## config.mk

```make
export PLATFORM = ihp-sg13g2
export DESIGN_NAME = ram_fifo_ctrl_flat
export DESIGN_NICKNAME = d
export VERILOG_FILES = /design/src/rtl/ram_fifo_pkg.sv /design/src/rtl/ram_fifo_ctrl_if.sv /design/src/rtl/ram_fifo_skid.sv /design/src/rtl/ram_fifo_ctrl.sv /design/src/flat_wrapper.sv
export SDC_FILE = /design/constraint.sdc
export NUM_CORES = 1
export LEC_CHECK = 0
export BUFFER_PORTS_ARGS = -buffer_cell sg13g2_buf_2
export CORE_MARGIN = 20
export CORE_UTILIZATION = 53
export DETAILED_ROUTE_END_ITERATION = 12
export PLACE_DENSITY = 0.81
export SYNTH_ARGS = -nofsm -noshare
export SYNTH_HDL_FRONTEND = slang
export SYNTH_HIERARCHICAL = 1
export SYNTH_SLANG_ARGS = --single-unit
```

## constraint.sdc

```tcl
create_clock -name clk -period 3.51 [get_ports clk]
set_clock_uncertainty 0.15 [all_clocks]
set_input_delay 0.1755 -clock clk [delete_from_list [all_inputs] [get_ports clk]]
set_output_delay 0.1755 -clock clk [all_outputs]
set_load 0.01 [all_outputs]
```

## src/rtl/ram_fifo_pkg.sv

```systemverilog
// ram_fifo_pkg
//  Shared constants, types and helpers for the RAM-backed stream FIFO.
//  RAM geometry: 4096 x 64, 12-bit addresses. count_t is one bit wider than
//  addr_t so it can represent a completely full RAM (4096) plus the skid words.

package ram_fifo_pkg;

  localparam int unsigned ADDR_WIDTH           = 32'd12;
  localparam int unsigned DATA_WIDTH           = 32'd64;
  localparam int unsigned RAM_DEPTH            = 32'd1 << ADDR_WIDTH;
  localparam int unsigned AFULL_THRESH_DEFAULT = 32'd4064;

  typedef logic [ADDR_WIDTH-1:0] addr_t;
  typedef logic [DATA_WIDTH-1:0] data_t;
  typedef logic [ADDR_WIDTH:0]   count_t;

  // Circular pointer advance; the natural 12-bit overflow gives the 4095 -> 0 wrap.
  function automatic addr_t ptr_inc(input addr_t p);
    return p + addr_t'(1);
  endfunction

endpackage

```

## src/rtl/ram_fifo_ctrl_if.sv

```systemverilog
// ram_fifo_ctrl_if
//  Push/pop stream bundle of the RAM FIFO controller.
//  Signals:
//   in_valid / in_ready / in_data     push stream (producer -> FIFO)
//   out_valid / out_ready / out_data  pop stream  (FIFO -> consumer)
//  Modports:
//   master  the environment: drives in_valid, in_data, out_ready
//   slave   the FIFO: drives in_ready, out_valid, out_data

interface ram_fifo_ctrl_if;
  import ram_fifo_pkg::*;

  logic  in_valid;
  logic  in_ready;
  data_t in_data;
  logic  out_valid;
  logic  out_ready;
  data_t out_data;

  modport master (
    output in_valid,
    output in_data,
    output out_ready,
    input  in_ready,
    input  out_valid,
    input  out_data
  );

  modport slave (
    input  in_valid,
    input  in_data,
    input  out_ready,
    output in_ready,
    output out_valid,
    output out_data
  );

endinterface

```

## src/rtl/ram_fifo_skid.sv

```systemverilog
// ram_fifo_skid
//  Two-entry in-order output buffer placed behind the RAM read port. It absorbs
//  the one word that may still be in flight from the RAM when the consumer
//  stalls, so out_data never has to wait for a RAM read.
//  Ports:
//   clk, resetn  clock, asynchronous active-low reset
//   load         capture load_data as the newest entry
//   load_data    word returned by the RAM
//   pop          consumer takes the head entry (only when occ > 0)
//   occ[1:0]     number of valid entries, 0..2
//   head_data    oldest entry; held while no pop happens
//  The controller never loads while occ == 2 without a pop.

module ram_fifo_skid
  import ram_fifo_pkg::*;
(
  input  logic       clk,
  input  logic       resetn,
  input  logic       load,
  input  data_t      load_data,
  input  logic       pop,
  output logic [1:0] occ,
  output data_t      head_data
);

  data_t      entry0;
  data_t      entry1;
  logic [1:0] occ_q;

  // Entry0 is always the head; entry1 only ever holds the second-oldest word.
  always_ff @(posedge clk or negedge resetn) begin
    if (!resetn) begin
      entry0 <= '0;
      entry1 <= '0;
      occ_q  <= 2'd0;
    end else begin
      case ({load, pop})
        2'b10: begin
          if (occ_q == 2'd0) begin
            entry0 <= load_data;
          end else begin
            entry1 <= load_data;
          end
          occ_q <= occ_q + 2'd1;
        end
        2'b01: begin
          entry0 <= entry1;
          occ_q  <= occ_q - 2'd1;
        end
        2'b11: begin
          // Simultaneous load and pop: occupancy is unchanged, queue shifts.
          if (occ_q == 2'd1) begin
            entry0 <= load_data;
          end else begin
            entry0 <= entry1;
            entry1 <= load_data;
          end
        end
        default: begin
          occ_q <= occ_q;
        end
      endcase
    end
  end

  assign occ       = occ_q;
  assign head_data = entry0;

endmodule

```

## src/rtl/ram_fifo_ctrl.sv

```systemverilog
// ram_fifo_ctrl
//  Stream FIFO controller using an external 4096x64 dual-port RAM (ram_4096)
//  as storage. Push words are written straight into the RAM; the controller
//  prefetches words from the RAM into a 2-entry skid buffer so the RAM's
//  1-cycle read latency is hidden and 1 push + 1 pop per cycle is sustained.
//  Ports:
//   clk, resetn          clock, asynchronous active-low reset
//   fifo (slave)         in_valid/in_ready/in_data push, out_valid/out_ready/out_data pop
//   ram_write, ram_wr_address, ram_data_in   RAM write port
//   ram_read, ram_rd_address, ram_data_out   RAM read port (data one cycle after read)
//   count                total words held: RAM + in-flight read + skid
//   almost_full          RAM occupancy >= AFULL_THRESH
//   drop_cnt[15:0]       only with FIFO_DROP_CNT_EN: saturating count of cycles
//                        with in_valid & !in_ready
//  Optional feature macro: FIFO_DROP_CNT_EN.

module ram_fifo_ctrl
  import ram_fifo_pkg::*;
#(
  parameter int unsigned AFULL_THRESH = AFULL_THRESH_DEFAULT
) (
  input  logic        clk,
  input  logic        resetn,
  ram_fifo_ctrl_if.slave fifo,
  output logic        ram_write,
  output addr_t       ram_wr_address,
  output data_t       ram_data_in,
  output logic        ram_read,
  output addr_t       ram_rd_address,
  input  data_t       ram_data_out,
  output count_t      count,
  output logic        almost_full
`ifdef FIFO_DROP_CNT_EN
  ,
  output logic [15:0] drop_cnt
`endif
);

  addr_t      wr_ptr;
  addr_t      rd_ptr;
  count_t     ram_occ;
  count_t     ram_occ_next;
  logic       inflight;
  logic       in_ready_q;
  logic       push;
  logic       pop;
  logic       issue;
  logic [2:0] pending;
  logic [1:0] skid_occ;
  data_t      skid_head;

  // Handshakes and prefetch decision. pending counts words already committed
  // to the output side (skid plus the read in flight) after this cycle's pop;
  // a new read is only issued if the skid can still accept its data.
  always_comb begin
    push    = fifo.in_valid & in_ready_q;
    pop     = (skid_occ != 2'd0) & fifo.out_ready;
    pending = {1'b0, skid_occ} + {2'b00, inflight} - {2'b00, pop};
    issue   = (ram_occ != count_t'(0)) && (pending < 3'd2);
  end

  // Next RAM occupancy from this cycle's push and read issue.
  always_comb begin
    ram_occ_next = ram_occ;
    case ({push, issue})
      2'b10:   ram_occ_next = ram_occ + count_t'(1);
      2'b01:   ram_occ_next = ram_occ - count_t'(1);
      default: ram_occ_next = ram_occ;
    endcase
  end

  // Pointers, occupancy, in-flight flag and registered push-ready.
  always_ff @(posedge clk or negedge resetn) begin
    if (!resetn) begin
      wr_ptr     <= '0;
      rd_ptr     <= '0;
      ram_occ    <= '0;
      inflight   <= 1'b0;
      in_ready_q <= 1'b0;
    end else begin
      wr_ptr     <= push  ? ptr_inc(wr_ptr) : wr_ptr;
      rd_ptr     <= issue ? ptr_inc(rd_ptr) : rd_ptr;
      ram_occ    <= ram_occ_next;
      inflight   <= issue;
      // Registered from the post-update occupancy so a push can never land
      // in a RAM that is already holding 4096 words.
      in_ready_q <= (ram_occ_next < count_t'(RAM_DEPTH));
    end
  end

`ifdef FIFO_DROP_CNT_EN
  // Saturating count of push attempts refused by the FIFO.
  always_ff @(posedge clk or negedge resetn) begin
    if (!resetn) begin
      drop_cnt <= 16'h0000;
    end else if (fifo.in_valid && !in_ready_q && (drop_cnt != 16'hFFFF)) begin
      drop_cnt <= drop_cnt + 16'h0001;
    end else begin
      drop_cnt <= drop_cnt;
    end
  end
`endif

  ram_fifo_skid u_skid (
    .clk       (clk),
    .resetn    (resetn),
    .load      (inflight),
    .load_data (ram_data_out),
    .pop       (pop),
    .occ       (skid_occ),
    .head_data (skid_head)
  );

  // RAM port drive; write data is gated so the bus stays 0 when idle/in reset.
  always_comb begin
    ram_write      = push;
    ram_wr_address = wr_ptr;
    ram_data_in    = push ? fifo.in_data : '0;
    ram_read       = issue;
    ram_rd_address = rd_ptr;
  end

  assign fifo.in_ready  = in_ready_q;
  assign fifo.out_valid = (skid_occ != 2'd0);
  assign fifo.out_data  = skid_head;

  assign count       = ram_occ + count_t'(inflight) + count_t'(skid_occ);
  assign almost_full = (ram_occ >= count_t'(AFULL_THRESH));

endmodule

```

## src/flat_wrapper.sv

```systemverilog
// flat-port wrapper written by rule: the top's interface ports become plain ports
module ram_fifo_ctrl_flat import ram_fifo_pkg::*;
#(
  parameter int unsigned AFULL_THRESH = AFULL_THRESH_DEFAULT
)
  (clk, resetn, ram_write, ram_wr_address, ram_data_in, ram_read, ram_rd_address, ram_data_out, count, almost_full, fifo_in_valid, fifo_in_data, fifo_out_ready, fifo_in_ready, fifo_out_valid, fifo_out_data);
  ram_fifo_ctrl_if fifo_i ();
  input  logic clk;
  input  logic resetn;
  output logic ram_write;
  output addr_t ram_wr_address;
  output data_t ram_data_in;
  output logic ram_read;
  output addr_t ram_rd_address;
  input  data_t ram_data_out;
  output count_t count;
  output logic almost_full;
  input wire logic [$bits(fifo_i.in_valid)-1:0] fifo_in_valid;
  input wire logic [$bits(fifo_i.in_data)-1:0] fifo_in_data;
  input wire logic [$bits(fifo_i.out_ready)-1:0] fifo_out_ready;
  output wire logic [$bits(fifo_i.in_ready)-1:0] fifo_in_ready;
  output wire logic [$bits(fifo_i.out_valid)-1:0] fifo_out_valid;
  output wire logic [$bits(fifo_i.out_data)-1:0] fifo_out_data;
  assign fifo_i.in_valid = fifo_in_valid;
  assign fifo_i.in_data = fifo_in_data;
  assign fifo_i.out_ready = fifo_out_ready;
  assign fifo_in_ready = fifo_i.in_ready;
  assign fifo_out_valid = fifo_i.out_valid;
  assign fifo_out_data = fifo_i.out_data;
  ram_fifo_ctrl #(.AFULL_THRESH(AFULL_THRESH)) u_core (.clk(clk), .resetn(resetn), .fifo(fifo_i), .ram_write(ram_write), .ram_wr_address(ram_wr_address), .ram_data_in(ram_data_in), .ram_read(ram_read), .ram_rd_address(ram_rd_address), .ram_data_out(ram_data_out), .count(count), .almost_full(almost_full));
endmodule
```

==> impl_metrics.yaml, run 1 <==
run_status:
  status: "finished with violations"
  violations: "fanout limit"
die:
  die_y_um: 224.3
  initial_core_util_pct: 53.97
  core_sq_mm: 0.03336
  die_x_um: 224.3
  ios: 302
  die_area_sq_mm: 0.05031
  nWellTaps: 0
  rows: 48
clock_network:
  clock_latency_ps: 370
  htree_levels: 5
  clk_pin_slew_ps: 30
  postCtsSetupRepairBufs: 0
  cts_buffer_depth: 3
  numCtsBuffers: 49
  cts_resized: 0
  cts_tree: "built"
  cts_root_buffer: "buf_8"
  ctsHoldBuffers: 66
  clock_sinks: 169
global_routing:
  use_metal3_pct: 19.18
  grt_first_pass_wirelength_um: 67600
  top_usage_layer: "Metal2"
  grt_max_degree: 17
  use_metal2_pct: 27.40
  grt_usage_pct: 11.45
  grtUsagemetal4_pct: 0.04344
  overflow: 0
  grt_pass1_vias: 9367
  antenna_found_initial: 0
logic_synthesis:
  synth.top_cells.by_area: "dfrbpq_1 (46%), mux2_1 (14%), a22oi_1 (7.8%)"
  synthesis.instances: 1015
  yosys.area.top_type: "dfrbpq_1"
  ys_seq_area_share_pct: 46.00
  syn_area_sq_mm: 0.01800
  synth_cell_types: 33
  synth-seq-cells: 169
  synth_fp_nets: 1147
  avgSynthCellArea_sq_um: 17.74
  yosysTopAreaCellShare_pct: 46.00
  ys.warnings.count: 5
  synth_ff_type: "dfrbpq_1"
power_and_ir_drop:
  clkPwrFrac_pct: 19.9
  p_sw_share_pct: 28.79
  p_seq_share_pct: 42.9
  combPwrFrac_pct: 37.2
  internal_power_mw: 7.203
  irDropWorstVdd_uv: 6495
  p_switching_mw: 2.913
  power_density_mw_per_mm2: 432.2
  cellLeakagePower_nw: 833.4
worst_hold_path:
  hp-class: "in2reg"
  holdCritStartpoint: "fifo_out_ready"
sta:
  max_freq_ghz: 0.4493
  setup_viol: 0
  grt_setup_unrepaired: "false"
  relSlewSlack_pct: 77.89
  hold_slack_ps: 40.86
  tightest_slew_ps: 554.4
  drv_fanout: 1
  period_needed_ps: 2226
  fin_crit_sh_pct: 63.41
  finalSetupTns_ps: 0
  final_hold_viol_count: 0
  slew_violations: 0
setup_path:
  slowest_delay_ps: 360
  cp_max_fo: 8
  endpoint_kind: "primary output"
  crit_required_ps: 3180
  cp_common_cell: "buf_1"
  crit_buf_inv: 8
  crit_start: "fifo_in_valid"
  reg2reg_from: "u_core/u_skid/occ[0]$_DFFE_PN0P_"
  crit_slowest_cell: "dlygate4sd3_1"
  arrival_ps: 1900
  path_cells: "dlygate4sd3_1 -> buf_2 -> nand2_1 -> inv_1 -> buf_1 -> buf_1 -> buf_1 -> buf_1 -> and2_1 -> buf_2"
  crit_type: "in2out"
  startpoint_type: "primary input"
  critPathTopFamily: "buffers and inverters"
final_layout:
  insertedDiodeCount: 0
  multi_input_area_sq_mm: 0.008626
  fillerInstances: 1448
  final_layout_size_suffix_gt1_share_pct: 23.77
  final_cell_mix: "buf_2 (301), dfrbpq_1 (169), buf_1 (146), mux2_1 (140), a22oi_1 (129)"
  final_nets: 1623
  post-route-util_pct: 70.16
  regArea_sq_mm: 0.008279
  syn_to_final_growth_pct: 30.00
  layout_commonest_cell: "buf_2"
detailed_routing:
  wl_per_cell_um: 29.60
  num_vias: 9172
  drc: 0
  wl_um: 44340
  antenna_left: 0
  viasPerCell: 6.123
  firstDrtPassIters: 5
  first_iter_violations: 465
placed_design:
  gp_congestion: 0.7176
  numPortBuffers: 301
  dpl.hpwl_um: 33510
run:
  maxCapViolCount: 0
worst register-to-register path, stage delays in order (launching register included):
cell	delay, ps
dfrbpq_1	230
or2_1	110
nand2_1	50
inv_1	100
xor2_1	110
o21ai_1	340
buf_1	260
buf_1	280
mux2_1	220
per-layer routing:
layer | up-vias | routed length, um
Metal1 | 4639 | -
Metal2 | 4265 | 22050
Metal3 | 268 | 21060
Metal4 | 0 | 1237
Metal5 | - | 0
cells in the mapped netlist (4+ instances only):
cell      count
dfrbpq_1    169
mux2_1      140
a22oi_1     129
nand2b_1     69
o21ai_1      68
nor2b_1      67
and2_1       66
or2_1        66
xnor2_1      45
buf_1        37
buf_2        31
nand2_1      26
buf_8        13
nand3_1      13
xor2_1       12
inv_1        11
nand4_1      10
nor2_1        9
nor3_1        7
buf_4         5
and4_1        4
final timing paths:
check | endpoint | depth (start not counted) | slack [ps]
worst max-delay path | ram_data_in[29] | 10 | 1280
worst min-delay path | u_core/u_skid/occ[0]$_DFFE_PN0P_ | 5 | 40
worst max register to register | u_core/u_skid/entry1[18]$_DFFE_PN0P_ | 8 | 1540
worst min register to register | u_core/ram_wr_address[11]$_DFFE_PN0P_ | 1 | 120
max in group asynchronous | u_core/u_skid/head_data[61]$_DFFE_PN0P_ | 6 | 1880
min in group asynchronous | u_core/u_skid/entry1[20]$_DFFE_PN0P_ | 2 | 290
stage by stage:
stage | instances | setup WS [ps] | total power, mW | cell area (sq um)
5_1_grt | 1498 | 1123 | 10.64 | 23400
3_5_place_dp | 1374 | 1493 | 8.025 | 20770
4_1_cts | 1498 | 1310 | 10.09 | 23400
3_3_place_gp | 1374 | 1582 | 7.903 | 20770
6_report | 1498 | 1284 | 10.12 | 23400
2_1_floorplan | 1015 | 2073 | 7.017 | 18000
cell families after synthesis:
group | count (synthesis) | synth area share, %
multiplexers | 140 | 14.11
AND/OR/NAND/NOR | 349 | 17.78
buffers and inverters | 100 | 6.099
XOR/XNOR | 57 | 4.597
flip-flops | 169 | 46.00
AO/OA/AOI/OAI | 200 | 11.41
power groups by stage:
stage          registers, mW  clock network, mW  logic, mW
5_1_grt                 4.42               2.12       4.10
4_1_cts                 4.34               2.01       3.74
3_3_place_gp            4.33                  0       3.57
3_5_place_dp            4.34                  0       3.68
2_1_floorplan           4.29                  0       2.72
6_report                4.34               2.01       3.76
flip-flops by register name (all words and copies together), names as in the netlist:
register / cells
u_core/u_skid/entry1: 64
u_core/u_skid/head_data: 64
u_core/ram_occ: 13
u_core/ram_rd_address: 12
u_core/ram_wr_address: 12
u_core/u_skid/occ: 2
u_core/fifo.in_ready: 1
u_core/inflight: 1
layout make-up:
class	count	area share [%]
Sequential cell	169	35.37
Clock buffer	49	6.427
Timing Repair Buffer	513	20.80
Clock inverter	9	0.2093
Multi-Input combinational cell	746	36.86
Inverter	12	0.3334
No activity file was read; power rests on OpenSTA's default activity.
==> run 2: changes to the inputs <==
--- a/config.mk
+++ b/config.mk
@@ -7,9 +7,9 @@
 export LEC_CHECK = 0
 export BUFFER_PORTS_ARGS = -buffer_cell sg13g2_buf_2
 export CORE_MARGIN = 20
-export CORE_UTILIZATION = 53
+export CORE_UTILIZATION = 49
 export DETAILED_ROUTE_END_ITERATION = 12
-export PLACE_DENSITY = 0.81
+export PLACE_DENSITY = 0.79
 export SYNTH_ARGS = -nofsm -noshare
 export SYNTH_HDL_FRONTEND = slang
 export SYNTH_HIERARCHICAL = 1
==> constraint.sdc (replaced) <==
create_clock -name clk -period 1.9 [get_ports clk]
set_clock_uncertainty 0.15 [all_clocks]
set_input_delay 0.095 -clock clk [delete_from_list [all_inputs] [get_ports clk]]
set_output_delay 0.095 -clock clk [all_outputs]
set_load 0.01 [all_outputs]
==> run 2 against run 1 <==
Net effect:
- the flow still finishes with violations (fanout limit)
- die area up 6.7%
- final area up 0.93%
- count of clock-buffer cells in the layout unchanged
- global-route usage down 0.64 points
- critical path depth unchanged
- first-iteration DRC count up 45%
- power up 86%
- wire length up 0.92%
- sequential power up 84%
- sequential share of layout area down 0.33 points
- combinational power up 89%
- non-clock buffer count up 19
- critical endpoint is now u_core/u_skid/head_data[12]$_DFFE_PN0P_
- largest cell class unchanged
==> impl_metrics.yaml, run 2 (same netlist as run 1, synthesis figures left out) <==
run_status:
  status: "finished with violations"
  violations: "fanout limit"
setup_path:
  cp.depth: 10
  slowest_delay_ps: 240
  reg2reg_from: "u_core/u_skid/occ[1]$_DFFE_PN0P_"
  cp_max_fo: 8
  crit_required_ps: 1990
  arrival_ps: 1840
  cp_common_cell: "buf_1"
  reg2reg_depth: 10
  crit_slowest_cell: "dfrbpq_1"
  startpoint_type: "flop"
  crit_type: "reg2reg"
  endpoint: "u_core/u_skid/head_data[12]$_DFFE_PN0P_"
  r2r-end: "u_core/u_skid/head_data[12]$_DFFE_PN0P_"
  crit_buf_inv: 5
  crit_start: "u_core/u_skid/occ[1]$_DFFE_PN0P_"
  endpoint_kind: "flop"
  path_cells: "or2_1 -> nand2_1 -> inv_1 -> buf_1 -> buf_1 -> buf_1 -> buf_1 -> nand2b_1 -> mux2_1 -> a22oi_1"
  critPathTopFamily: "buffers and inverters"
  reg2reg_slack_ps: 150
die:
  rows: 49
  nWellTaps: 0
  die_y_um: 231.7
  ios: 302
  die_area_sq_mm: 0.05367
  core_sq_mm: 0.03538
  initial_core_util_pct: 50.88
  die_x_um: 231.7
global_routing:
  grt_max_degree: 17
  grt_first_pass_wirelength_um: 67870
  grt_pass1_vias: 9373
  antenna_found_initial: 0
  overflow: 0
  grt_usage_pct: 10.81
placed_design:
  dp_slack_ps: 136.9
  numPortBuffers: 301
  dpl.hpwl_um: 34540
  gp_congestion: 0.7247
  dpl-instance-area_sq_mm: 0.02095
power_and_ir_drop:
  power_density_mw_per_mm2: 794.7
  cellLeakagePower_nw: 943.2
  irDropWorstVdd_uv: 10630
detailed_routing:
  viasPerCell: 6.023
  antenna_left: 0
  wl_per_cell_um: 29.50
  firstDrtPassIters: 4
  num_vias: 9137
  drc: 0
  first_iter_violations: 675
  wl_um: 44750
sta:
  grt_setup_unrepaired: "false"
  max_freq_ghz: 0.5720
  final_hold_viol_count: 0
  finalSetupTns_ps: 0
  slew_violations: 0
  relSlewSlack_pct: 81.12
  setup_viol: 0
  worst_slack_ps: 151.6
  fin_crit_sh_pct: 92.02
  drv_fanout: 1
  period_needed_ps: 1748
  tightest_slew_ps: 473.3
run:
  maxCapViolCount: 0
clock_network:
  cts_tree: "built"
  numCtsBuffers: 49
  cts_root_buffer: "buf_8"
  clock_latency_ps: 380
  htree_levels: 5
  clk_pin_slew_ps: 30
  cts_buffer_depth: 3
  clock_sinks: 169
final_layout:
  fillerInstances: 1629
  fin_area_sq_mm: 0.02362
  final_cell_mix: "buf_2 (321), dfrbpq_1 (169), buf_1 (141), mux2_1 (140), a22oi_1 (129)"
  layout_commonest_cell: "buf_2"
  insertedDiodeCount: 0
  final_layout_size_suffix_gt1_share_pct: 25.05
  regArea_sq_mm: 0.008279
  final_nets: 1642
  multi_input_area_sq_mm: 0.008629
  syn_to_final_growth_pct: 31.21
worst_hold_path:
  hp-class: "reg2reg"
-- run 2: changes by cell type in the layout (fill, tap and decap cells not counted), sizes merged --
cell         previous run  this run
dlygate4sd3            66        67
buf                   496       514
-- run 2: layer usage --
layer	wire, um	vias up	track usage [%]
Metal1	-	4692	-
Metal5	1	-	0
Metal2	22210	4214	25.68
Metal4	1256	2	0.09717
Metal3	21280	229	18.20
-- run 2: through the flow --
step           power (mW)  hold slack [ps]  utilization (%)  instances
2_1_floorplan       12.96            42.01                -       1015
3_3_place_gp        14.74            121.1            59.21       1391
3_5_place_dp        14.92            130.9            59.21       1391
4_1_cts             18.78            118.2            66.70       1516
5_1_grt             19.74            88.11            66.76       1517
6_report            18.77            129.2            66.76       1517
-- run 2: worst min path at each step --
stage                                                  to                                   from  slack (ps)  depth (start not counted)
floorplan                  u_core/fifo.in_ready$_DFF_PN0_                                 resetn          40                          0
global placement    u_core/ram_rd_address[11]$_DFFE_PN0P_  u_core/ram_rd_address[11]$_DFFE_PN0P_         120                          1
detailed placement  u_core/ram_rd_address[11]$_DFFE_PN0P_  u_core/ram_rd_address[11]$_DFFE_PN0P_         130                          1
CTS                   u_core/u_skid/entry1[8]$_DFFE_PN0P_                        ram_data_out[8]         120                          3
global route         u_core/u_skid/entry1[29]$_DFFE_PN0P_                       ram_data_out[29]          90                          3
finish              u_core/ram_rd_address[11]$_DFFE_PN0P_  u_core/ram_rd_address[11]$_DFFE_PN0P_         130                          1
-- run 2: where the power goes --
group | internal [mW] | switching (mW)
clock network | 2.51 | 1.19
logic | 3.70 | 3.39
registers | 7.18 | 0.795
total | 13.4 | 5.38
-- run 2: area by class of cell --
cell class	count	area share (%)
Clock buffer	49	6.368
Clock inverter	9	0.2074
Inverter	12	0.3303
Multi-Input combinational cell	746	36.53
Sequential cell	169	35.05
Timing Repair Buffer	532	21.51
-- run 2: timing repair --
item / in CTS / in global routing
gates resized for setup: 0 / 5
endpoints found under the setup margin: 0 / 10
setup buffers: 0 / 1
hold buffers: 67 / 0
hold endpoints to repair: 143 / 0
==> run 3: changes to the inputs <==
--- a/config.mk
+++ b/config.mk
@@ -9,7 +9,7 @@
 export CORE_MARGIN = 20
 export CORE_UTILIZATION = 49
 export DETAILED_ROUTE_END_ITERATION = 12
-export PLACE_DENSITY = 0.79
+export PLACE_DENSITY = 0.88
 export SYNTH_ARGS = -nofsm -noshare
 export SYNTH_HDL_FRONTEND = slang
 export SYNTH_HIERARCHICAL = 1
==> run 3 against run 2 <==
Net effect:
- the flow still finishes with violations (fanout limit)
- maximum frequency shrank 2.5%
- count of clock-buffer cells in the layout stayed put
- utilization is the same
- die area is the same
- power increased by 0.96%
- sequential share of layout area about the same
- global-route usage rose by 0.50 points
- via count is 4.3% higher
- non-clock buffer count is 2 lower
- wire length grew 5.7%
- clock power barely moved
- setup slack lost 45 ps
- largest cell class unchanged
- largest power group unchanged
- highest routed layer unchanged
==> impl_metrics.yaml, run 3 (same netlist as run 1, synthesis figures left out) <==
detailed_routing:
  drc: 0
  dr_wl_metal3_um: 21430
  wl_per_cell_um: 31.22
  wl_metal2_um: 23690
  wl_metal4_um: 2113
  firstDrtPassIters: 4
  antenna_left: 0
  num_vias: 9534
  wl_um: 47290
  viasPerCell: 6.293
  first_iter_violations: 689
die:
  die_x_um: 231.7
  ios: 302
  die_area_sq_mm: 0.05367
  core_sq_mm: 0.03538
  die_y_um: 231.7
  initial_core_util_pct: 50.88
  rows: 49
  nWellTaps: 0
power_and_ir_drop:
  p_total_mw: 18.95
  power_density_mw_per_mm2: 802.3
  cellLeakagePower_nw: 967.8
  irDropWorstVdd_uv: 11910
global_routing:
  grt_max_degree: 17
  antenna_found_initial: 0
  overflow: 0
  grt_usage_pct: 11.31
  grt_pass1_vias: 9504
  grt_first_pass_wirelength_um: 70530
clock_network:
  cts_root_buffer: "buf_8"
  clock_sinks: 169
  clk_pin_slew_ps: 30
  numCtsBuffers: 49
  cts_buffer_depth: 3
  htree_levels: 5
  clock_latency_ps: 370
  cts_tree: "built"
setup_path:
  cp_max_fo: 6
  r2r-end: "u_core/u_skid/head_data[48]$_DFFE_PN0P_"
  endpoint: "count[9]"
  reg2reg_from: "u_core/u_skid/occ[1]$_DFFE_PN0P_"
  crit_type: "reg2out"
  crit_required_ps: 1650
  endpoint_kind: "primary output"
  arrival_ps: 1550
  reg2reg_slack_ps: 170
  reg2reg_depth: 11
  startpoint_type: "flop"
  crit_start: "u_core/ram_occ[0]$_DFFE_PN0P_"
sta:
  max_freq_ghz: 0.5575
  slew_violations: 0
  finalSetupTns_ps: 0
  setup_viol: 0
  relSlewSlack_pct: 88.16
  tightest_slew_ps: 296.9
  grt_setup_unrepaired: "false"
  drv_fanout: 1
  fin_crit_sh_pct: 94.40
  period_needed_ps: 1794
  final_hold_viol_count: 0
placed_design:
  numPortBuffers: 301
  dpl.hpwl_um: 35400
  gp_congestion: 0.7205
  dpl-instance-area_sq_mm: 0.02092
final_layout:
  multi_input_area_sq_mm: 0.008631
  layout_commonest_cell: "buf_2"
  final_cell_mix: "buf_2 (317), dfrbpq_1 (167), buf_1 (141), mux2_1 (140), a22oi_1 (129)"
  insertedDiodeCount: 0
  regArea_sq_mm: 0.008283
  post-route-util_pct: 66.76
  fillerInstances: 1532
  syn_to_final_growth_pct: 31.21
  final_layout_size_suffix_gt1_share_pct: 25.21
  fin_area_sq_mm: 0.02362
  final_nets: 1640
run_status:
  violations: "fanout limit"
  status: "finished with violations"
run:
  maxCapViolCount: 0
worst_hold_path:
  hp-class: "reg2reg"
## run 3: changes by cell type in the layout (fill, tap and decap cells not counted), sizes merged
cell and change:
buf -2
## run 3: repair_timing
action                     4_1_cts  5_1_grt
hold endpoints to repair       140        0
hold buffers                    67        0
gates resized for setup          0        9
setup buffers                    0        5
setup endpoints to repair        0       31
## run 3: final cells by class
cell class,instances,share of cell area (%)
clock inverter,9,0.2074
timing repair buffer,530,21.48
clock buffer,49,6.368
inverter,12,0.3380
sequential,169,35.06
multi-input combinational,746,36.54
## run 3: worst min-delay path by stage
stage | endpoint | cells after the start | startpoint
3_5_place_dp | u_core/ram_wr_address[11]$_DFFE_PN0P_ | 1 | u_core/ram_wr_address[11]$_DFFE_PN0P_
6_report | u_core/ram_wr_address[11]$_DFFE_PN0P_ | 1 | u_core/ram_wr_address[11]$_DFFE_PN0P_
3_3_place_gp | u_core/ram_wr_address[11]$_DFFE_PN0P_ | 1 | u_core/ram_wr_address[11]$_DFFE_PN0P_
5_1_grt | u_core/u_skid/entry1[7]$_DFFE_PN0P_ | 3 | ram_data_out[7]
2_1_floorplan | u_core/fifo.in_ready$_DFF_PN0_ | 0 | resetn
4_1_cts | u_core/u_skid/entry1[40]$_DFFE_PN0P_ | 3 | ram_data_out[40]
## run 3: report_power, final
| group | total (mW) | internal [mW] | switching (mW) |
|---|---|---|---|
| Combinational | 7.20 | 3.71 | 3.49 |
| Clock | 3.70 | 2.51 | 1.19 |
| Sequential | 8.05 | 7.19 | 0.865 |
## run 3: worst max-delay path, cell delays in order (launching register included)
cell and delay (ps):
dfrbpq_2 220, buf_2 110, o21ai_1 90, a21o_2 180, a21oi_2 160, buf_2 140
nand2_1 70, xnor2_1 110, buf_2 100
## run 3: per-layer routing
metal   part of all wire [%]  track usage, %  vias to the layer above
Metal4                   4.5          0.1619                        4
Metal1                     -               -                     4675
Metal5                  0.12               0                        -
Metal2                    50           28.12                     4450
Metal3                    45           18.03                      405
## run 3: per-stage QoR
stage | hold slack [ps] | cells | setup slack (ps)
after floorplan | 42.01 | 1015 | 463.0
after global routing | 129.3 | 1515 | 10.11
after CTS | 123.5 | 1510 | 53.90
final | 124.7 | 1515 | 106.4
after detailed placement | 119.5 | 1385 | 165.5
after global placement | 120.3 | 1385 | 243.4
